**src/rtl/serial_tx_framer_pkg.sv**
```systemverilog
// Shared definitions for the serial transmit framer: parity modes, FSM states
// and the parity-bit helper.
package serial_tx_framer_pkg;

  localparam int unsigned PARITY_NONE = 0;
  localparam int unsigned PARITY_EVEN = 1;
  localparam int unsigned PARITY_ODD  = 2;

  typedef enum logic [2:0] {
    ST_IDLE,
    ST_START,
    ST_DATA,
    ST_PARITY,
    ST_STOP
  } tx_state_e;

  // Even parity transmits the XOR of the data bits; odd parity transmits its inverse.
  function automatic logic parity_bit(input logic acc, input int unsigned mode);
    return (mode == PARITY_ODD) ? ~acc : acc;
  endfunction

endpackage

```
**src/rtl/serial_tx_framer_bit_timer.sv**
```systemverilog
// Baud counter: counts 0..CLKS_PER_BIT-1 and flags the last clock of each bit.
module tx_bit_timer #(
  parameter int unsigned CLKS_PER_BIT = 16
) (
  input  logic Clk,
  input  logic Rst_n,
  input  logic restart,
  output logic bit_end
);

  localparam int unsigned CW = (CLKS_PER_BIT > 1) ? $clog2(CLKS_PER_BIT) : 1;
  localparam logic [CW-1:0] LAST = CW'(CLKS_PER_BIT - 1);

  logic [CW-1:0] r_cnt;

  // Free-running bit counter, held at zero while restart is asserted.
  always_ff @(posedge Clk or negedge Rst_n) begin
    if (!Rst_n) begin
      r_cnt <= '0;
    end else if (restart || (r_cnt == LAST)) begin
      r_cnt <= '0;
    end else begin
      r_cnt <= r_cnt + CW'(1);
    end
  end

  assign bit_end = (r_cnt == LAST);

endmodule

```
**src/rtl/serial_tx_framer.sv**
```systemverilog
// Parametrised asynchronous serial transmitter: start, LSB-first data,
// optional parity, 1 or 2 stop bits, each bit CLKS_PER_BIT clocks long.
module serial_tx_framer
  import serial_tx_framer_pkg::*;
#(
  parameter int unsigned DATA_BITS    = 8,
  parameter int unsigned PARITY_MODE  = 2,
  parameter int unsigned STOP_BITS    = 1,
  parameter int unsigned CLKS_PER_BIT = 16
) (
  input  logic                 Clk,
  input  logic                 Rst_n,
  input  logic [DATA_BITS-1:0] Din,
  input  logic                 Valid,
  output logic                 Ready,
  output logic                 D,
  output logic                 Busy
);

  localparam int unsigned BW = $clog2(DATA_BITS);
  localparam int unsigned SW = (STOP_BITS > 1) ? $clog2(STOP_BITS) : 1;

  if ((DATA_BITS < 5) || (DATA_BITS > 16) || (PARITY_MODE > 2) ||
      (STOP_BITS < 1) || (STOP_BITS > 2) || (CLKS_PER_BIT < 1)) begin : g_bad_param
    $error("serial_tx_framer: illegal parameter combination");
  end

  tx_state_e            r_state, w_state;
  logic [DATA_BITS-1:0] r_shift, w_shift;
  logic                 r_par, w_par;
  logic [BW-1:0]        r_bit_idx, w_bit_idx;
  logic [SW-1:0]        r_stop_idx, w_stop_idx;
  logic                 r_d, w_d;
  logic                 w_bit_end;
  logic                 w_last_stop;
  logic                 w_accept;

  tx_bit_timer #(.CLKS_PER_BIT(CLKS_PER_BIT)) u_timer (
    .Clk     (Clk),
    .Rst_n   (Rst_n),
    .restart (r_state == ST_IDLE),
    .bit_end (w_bit_end)
  );

  assign w_last_stop = (r_state == ST_STOP) && w_bit_end && (r_stop_idx == SW'(STOP_BITS - 1));
  assign Ready       = (r_state == ST_IDLE) || w_last_stop;
  assign w_accept    = Valid && Ready;
  assign Busy        = (r_state != ST_IDLE);
  assign D           = r_d;

  // Next-state logic; D is computed one clock ahead so the line is registered.
  always_comb begin
    w_state    = r_state;
    w_shift    = r_shift;
    w_par      = r_par;
    w_bit_idx  = r_bit_idx;
    w_stop_idx = r_stop_idx;
    w_d        = r_d;
    case (r_state)
      ST_IDLE: begin
        if (w_accept) begin
          w_state = ST_START;
          w_shift = Din;
          w_par   = 1'b0;
          w_d     = 1'b0;
        end
      end
      ST_START: begin
        if (w_bit_end) begin
          w_state   = ST_DATA;
          w_bit_idx = '0;
          w_d       = r_shift[0];
        end
      end
      ST_DATA: begin
        if (w_bit_end) begin
          w_par   = r_par ^ r_shift[0];
          w_shift = r_shift >> 1;
          if (r_bit_idx == BW'(DATA_BITS - 1)) begin
            if (PARITY_MODE != PARITY_NONE) begin
              w_state = ST_PARITY;
              w_d     = parity_bit(w_par, PARITY_MODE);
            end else begin
              w_state    = ST_STOP;
              w_stop_idx = '0;
              w_d        = 1'b1;
            end
          end else begin
            w_bit_idx = r_bit_idx + BW'(1);
            w_d       = r_shift[1];
          end
        end
      end
      ST_PARITY: begin
        if (w_bit_end) begin
          w_state    = ST_STOP;
          w_stop_idx = '0;
          w_d        = 1'b1;
        end
      end
      ST_STOP: begin
        if (w_last_stop) begin
          if (w_accept) begin
            w_state = ST_START;
            w_shift = Din;
            w_par   = 1'b0;
            w_d     = 1'b0;
          end else begin
            w_state = ST_IDLE;
            w_d     = 1'b1;
          end
        end else if (w_bit_end) begin
          w_stop_idx = r_stop_idx + SW'(1);
        end
      end
      default: begin
        w_state = ST_IDLE;
        w_d     = 1'b1;
      end
    endcase
  end

  // State, datapath and line registers.
  always_ff @(posedge Clk or negedge Rst_n) begin
    if (!Rst_n) begin
      r_state    <= ST_IDLE;
      r_shift    <= '0;
      r_par      <= 1'b0;
      r_bit_idx  <= '0;
      r_stop_idx <= '0;
      r_d        <= 1'b1;
    end else begin
      r_state    <= w_state;
      r_shift    <= w_shift;
      r_par      <= w_par;
      r_bit_idx  <= w_bit_idx;
      r_stop_idx <= w_stop_idx;
      r_d        <= w_d;
    end
  end

endmodule

```
**config.mk**
```make
export PLATFORM = asap7
export DESIGN_NAME = serial_tx_framer
export DESIGN_NICKNAME = d
export VERILOG_FILES = /design/src/rtl/serial_tx_framer_pkg.sv /design/src/rtl/serial_tx_framer_bit_timer.sv /design/src/rtl/serial_tx_framer.sv
export SDC_FILE = /design/constraint.sdc
export NUM_CORES = 1
export LEC_CHECK = 0
export BUFFER_PORTS_ARGS = -buffer_cell BUFx2_ASAP7_75t_R
export CORE_MARGIN = 2
export CORE_UTILIZATION = 30
export CORNER = TC
export CTS_CLUSTER_SIZE = 40
export DETAILED_ROUTE_END_ITERATION = 6
export SYNTH_ARGS = -nofsm -noshare
export SYNTH_HDL_FRONTEND = slang
export SYNTH_SLANG_ARGS = --single-unit
```
**constraint.sdc**
```tcl
# times in ps, capacitances in fF
create_clock -name Clk -period 250 [get_ports Clk]
set_input_delay 0 -clock Clk [delete_from_list [all_inputs] [get_ports Clk]]
set_output_delay 0 -clock Clk [all_outputs]
set_load 10 [all_outputs]
```
Word-level counts from Yosys, hierarchy flattened

Index checks and enable logic that the tools add are counted.

Register bits after elaboration: 21
Output and inout bits: 3
Input bits: 11
Logic and storage cells: 76

Bitwise operators: 3
Add/subtract/negate cells: 3
Reductions and logical operators: 15
Mux-type cells: 33
Eq/ne operators: 15

Operators by type and width:

| operator            | count |
|---|---|
| $mux 3              | 9 |
| $mux 8              | 3 |
| $pmux 8 s3          | 1 |
| $ne 2x2->1 const B  | 9 |
| $pmux 3 s5          | 1 |
| $mux 1              | 14 |
| $reduce_and 4->1    | 2 |
| $eq 3x2->1 const B  | 2 |
| $eq 3x3->1 const B  | 2 |
| $pmux 3 s2          | 1 |
| $reduce_and 6->1    | 1 |
| $reduce_bool 3->1   | 2 |
| $pmux 1 s5          | 1 |
| $reduce_and 5->1    | 1 |
| $add 4x1->4 const B | 1 |
| $eq 4x4->1 const B  | 1 |
| $mux 4              | 1 |
| $reduce_bool 2->1   | 2 |
| $add 3x1->3 const B | 1 |
| $eq 3x1->1 const B  | 1 |
| $logic_and 1x1->1   | 3 |
| $logic_not 3->1     | 1 |
| $pmux 1 s3          | 1 |
| $reduce_and 3->1    | 1 |
| other kinds (5)     | 7 |

Logic depth before layout (Yosys ltp)

Depth after elaboration: 8
Depth in mapped cells: 6

Cells and area by module

From an unflattened synthesis, not the netlist that was laid out.

Cells, all modules: 134
Area total of the unflattened synthesis: 18.896 um2

By module, submodules not included:

| module           | instances | sequential area each (um2) | cells each | area an instance (um2) |
|---|---|---|---|---|
| serial_tx_framer | 1         | 6.444                      | 116        | 15.848 |
| tx_bit_timer     | 1         | 1.516                      | 18         | 3.047 |

Worst setup path before layout

OpenSTA, ideal clock, no wires.

Path type: register -> register
From: register u_timer.r_cnt[0]
To: register r_bit_idx[2]
Setup slack: -23.1 ps
Data arrival time: 248.0 ps
Stages on the path, launching flop included: 6
Setup time: 25.1 ps
Period minus slack after synthesis: 273.1 ps
Data required time: 224.9 ps
Buffers on the path: 1
Path through: DFFASRHQNx1 > OR4x1 > BUFx6f > OR4x2 > OR3x1 > AOI21x1

Longest elaborated chain between the ends: 3

RTL lines:

| what                         | RTL line                         | text |
|---|---|---|
| start: declaration           | serial_tx_framer_bit_timer.sv:14 | `logic [CW-1:0] r_cnt;` |
| start signal: assignment     | serial_tx_framer_bit_timer.sv:23 | `r_cnt <= r_cnt + CW'(1);` |
| $eq 4x4->1 *                 | serial_tx_framer_bit_timer.sv:27 | `assign bit_end = (r_cnt == LAST);` |
| $ne 2x2->1 (no line)         | n/a                              |  |
| $reduce_and 4->1 (no line) * | n/a                              |  |
| end signal: assignment       | serial_tx_framer.sv:136          | `r_bit_idx <= w_bit_idx;` |
| end: declaration             | serial_tx_framer.sv:31           | `logic [BW-1:0] r_bit_idx, w_bit_idx;` |

Mark *: on every way between the ends. The rest lies on a longest branch, timed or not.
A chain may end at the register's enable or synchronous reset.

Worst setup path after layout

From: register u_timer.r_cnt[1]
To: output Ready

Longest elaborated chain between the ends: 4

RTL lines:

| what                           | RTL line                         | text |
|---|---|---|
| $eq 4x4->1                     | serial_tx_framer_bit_timer.sv:27 |  |
| $logic_and 1x1->1 (2 in a row) | serial_tx_framer.sv:45           | `assign w_last_stop = (r_state == ST_STOP) && w_bit_end && (r_stop_idx == SW'(STOP_BITS - 1));` |
| $logic_or 1x1->1               | serial_tx_framer.sv:46           | `assign Ready = (r_state == ST_IDLE) \|\| w_last_stop;` |
| end: declaration               | serial_tx_framer.sv:15           | `output logic Ready,` |

No other way between the ends.

==> results.txt <==
The run finished with clean final reports. Critical path class: flip-flop to primary output. The commonest cells after synthesis are DFFASRHQNx1_ASAP7_75t_R, OA21x2_ASAP7_75t_R, INVx1_ASAP7_75t_R, OR3x1_ASAP7_75t_R.

The post-route netlist has 46.3% of its cells at a drive strength greater than 1. The first TritonRoute pass finished after 3 iterations. The type of the tightest min-delay check was input pin to async pin. The final critical-path required period works out to 249 ps. Measured in cells, the most critical reg-to-reg path has a length of 6. Summed over all layers, the routed wires come to 376 um.

The top cell type by area accounts for 40.8% of the synthesized area. In the routed design, unresolved DRC markers number 0. The run gives 1 as the number of warnings issued by yosys. Ranked by total cell area, the synthesized netlist is headed by DFFASRHQNx1_ASAP7_75t_R, OA21x2_ASAP7_75t_R, OR3x1_ASAP7_75t_R. The CTS H-tree depth is 1, and the residual antenna-violating net count after detailed routing is 0. The final HPWL from detailed placement is 284 um, and the netlist area before placement is 19.5 um^2. The number of cell rows is 29. The logs give 146 um^2 for the die outline area and 21 for the total number of clock tree sinks. The routed layout has 1443 vias. The growth of design area from synthesis to finish was 34.7%. For the placeable core area, the log shows 62.6 um^2. The finished layout holds 263 standard cells, fillers aside.

The leakage component of the power is 20.6 nW, and the worst supply voltage drop on vdd is 3.31 mV. The worst setup path is captured at a primary output. The number of global-route vias before repair was 1378; the detailed router's first-iteration violation count was 26. The most common cell in the synthesized netlist was DFFASRHQNx1_ASAP7_75t_R. The repair_antennas step left the layout with diodes totalling 0.

The critical path data arrival time came out at 249 ps. The remaining max-slew budget at the tightest pin came out at 71.1%. The power density over the cells was 17700 nW/um^2.

In the final design database the tool counted 217 nets. The vertical die dimension was 12.1 um; the cell total after placement was 244. Sequential elements use 40.8% of the synthesized area.

Data on the critical path is required at its endpoint by 250 ps. After clock tree synthesis, the clock-pin slew on the worst setup and hold paths is 35 ps. After detailed placement, the total cell area comes to 24.2 um^2. TritonCTS built the clock tree. The floorplan step set the die width to 12.1 um. After detailed routing, the average wire length per cell comes to 1.43 um. The critical path ends at Ready. The sum of overflow across all layers after global routing was 0. For this design, the slowest cell found on the critical path is DFFASRHQNx1_ASAP7_75t_R.

At the end of the flow the core is filled with cells to 42.0%. The sum of internal, switching and leakage power came out at 0.465 mW. The number of clock buffers added by TritonCTS is 3. Traced cell by cell, the critical path runs through OR4x1 -> BUFx3 -> NOR2x1 -> OA21x2 -> BUFx6f. The worst register-to-register path ends at D. Entering global routing, the biggest net connects 22 pins. Max-cap violations in this run came to 0. The post-route cell area is 26.3 um^2.

The clock insertion delay at the later pin of the skew report is 47 ps, and the slew of the pin with the lowest slew margin is 92.5 ps. Setup repair after global routing could not meet its margin everywhere. The worst path uses 99.6% of the clock period. The number of I/O port buffers came out at 13. The total count of hold-check failures in the final report came out at 0. The tools report the root cell of the clock tree as BUFx2_ASAP7_75t_R. Across the routed clock network, the largest skew measured is 3.95 ps. The setup check on the worst reg-to-reg path leaves a slack of 3 ps. The worst setup path is launched from a flip-flop. The number of vias per cell came out at 5.49. After synthesis, the share of flip-flops with an asynchronous set or reset is 100%. In the synthesized netlist the dominant register cell turns out to be DFFASRHQNx1_ASAP7_75t_R.

Of all cell types, the one taking the most synthesized area is DFFASRHQNx1_ASAP7_75t_R. The number of fillers in the final layout was 332; the final weighted congestion in routability-driven placement was 0.568. The worst register-to-register path begins at u_timer.r_cnt[1]. Derived from the worst setup path, the maximum achievable clock frequency is 4020 MHz.

In this run the count of I/O pins placed on the die edge is 14. For the gate count after technology mapping, the log shows 142. The multi-input combinational cells in the finished layout cover a total of 10.5 um^2. The synthesized area per cell works out to 0.137 um^2. Tracing the worst setup path back leads to its startpoint at u_timer.r_cnt[1].

The run gives 624 um as the global-route wire length before repair. The total negative setup slack was 0 ps. The number of pins exceeding their max-slew limit in the final report is 0, and the number of flip-flops and latches in the synthesized netlist is 21. The initial core utilization came out at 31.2%. The largest stage delay on the critical path came out at 67 ps. The tools report the maximum buffer depth of the clock tree as 2. The biggest fanout along the worst timing path was 4. For the footprint of the flip-flops and latches, the log shows 7.96 um^2. The synthesized netlist contains 27 unique library cells. Global routing consumed, over all layers together, 3.22% of the routing resources. The run gives 0 as the final setup violation count.
state kept, by name, summed over array words and instances, names as in the netlist:
register,cells
u_timer.r_cnt,4
r_stop_idx,1
D,1
r_state,3
r_par,1
r_shift,8
r_bit_idx,3
metal layers:
metal	global-route usage, %	wire, um	up-vias
M7	0	0	-
M2	7.24	164	792
M5	1.36	13	0
M4	0.729	14	14
M1	-	-	594
M3	6.31	184	43
M6	0	0	0
worst min-delay path by stage:
stage,startpoint,end,slack (ps),depth (start not counted)
floorplan,Rst_n,D,-27,0
global placement,Rst_n,r_stop_idx,18,1
detailed placement,Rst_n,r_stop_idx,17,1
CTS,Rst_n,r_stop_idx,5,4
global route,Din[1],r_shift[1],4,4
finish,Rst_n,r_stop_idx,4,4
worst max-delay path, delay by kind of cell, from the launching register on:
kind | cells | cell delay (ps)
AO/OA/AOI/OAI | 1 | 23
flip-flops | 1 | 67
buffers and inverters | 2 | 50
AND/OR/NAND/NOR | 2 | 61
area by class of cell:
class / instances / share of cell area, %
Tap cell: 58 / 6.44
Timing Repair Buffer: 48 / 16.1
Multi-Input combinational cell: 96 / 40.1
Inverter: 15 / 2.50
Clock buffer: 4 / 1.11
Tie cell: 21 / 3.50
Sequential cell: 21 / 30.3
report_power, final:
| group | leakage [nW] | internal [mW] | switching (mW) |
|---|---|---|---|
| clock network | 0.273 | 0.0164 | 0.0300 |
| registers | 3.47 | 0.128 | 0.0164 |
| logic | 16.9 | 0.139 | 0.135 |
| total | 20.6 | 0.284 | 0.181 |
cells by family after synthesis:
logic type	count (synthesis)	share of synthesized area, %
and+or+nand+nor	52	25.3
AOI/OAI and AO/OA	41	24.0
buffers and inverters	24	7.25
DFF	21	40.8
xor gates and xnor gates	3	2.47
other	1	0.224
per-stage QoR:
step                hold WS [ps]  setup slack [ps]
floorplan                  -26.7             -23.0
global placement            18.1              2.44
detailed placement          17.5              1.47
CTS                         4.75             -3.01
global route                3.52             -11.2
finish                      4.33             0.966
cell usage in the layout (no fill, tap or decap):
master                   Yosys  routed
OAI21x1_ASAP7_75t_R          3       3
OAI22x1_ASAP7_75t_R          1       1
AND2x2_ASAP7_75t_R           8       8
TIEHIx1_ASAP7_75t_R          1      21
OR4x1_ASAP7_75t_R            8       8
NOR3x2_ASAP7_75t_R           0       2
AND4x1_ASAP7_75t_R           1       1
OA21x2_ASAP7_75t_R          20      20
AO21x1_ASAP7_75t_R           6       6
OR4x2_ASAP7_75t_R            1       1
INVx1_ASAP7_75t_R           15      15
OR3x1_ASAP7_75t_R           13      13
AOI21x1_ASAP7_75t_R          4       4
NAND2x1_ASAP7_75t_R          6       6
XOR2x2_ASAP7_75t_R           1       1
OR2x2_ASAP7_75t_R            2       2
BUFx6f_ASAP7_75t_R           1       6
AO211x2_ASAP7_75t_R          2       2
NOR2x2_ASAP7_75t_R           0       1
AND3x4_ASAP7_75t_R           0       1
BUFx2_ASAP7_75t_R            6      26
DFFASRHQNx1_ASAP7_75t_R     21      21
AND3x1_ASAP7_75t_R           4       3
XNOR2x2_ASAP7_75t_R          2       2
BUFx3_ASAP7_75t_R            2      20
NOR2x1_ASAP7_75t_R           6       5
OA211x2_ASAP7_75t_R          2       2
AO32x1_ASAP7_75t_R           2       2
NOR3x1_ASAP7_75t_R           3       1
OA31x2_ASAP7_75t_R           1       1
what timing repair did:
item	in CTS	in global routing
pin swaps	1	5
setup buffers	3	1
gates cloned	0	0
endpoints found under the setup margin	13	14
hold buffers	11	0
hold endpoints to repair	29	0
resized for setup	6	5
(Power assumes the default switching activity.)
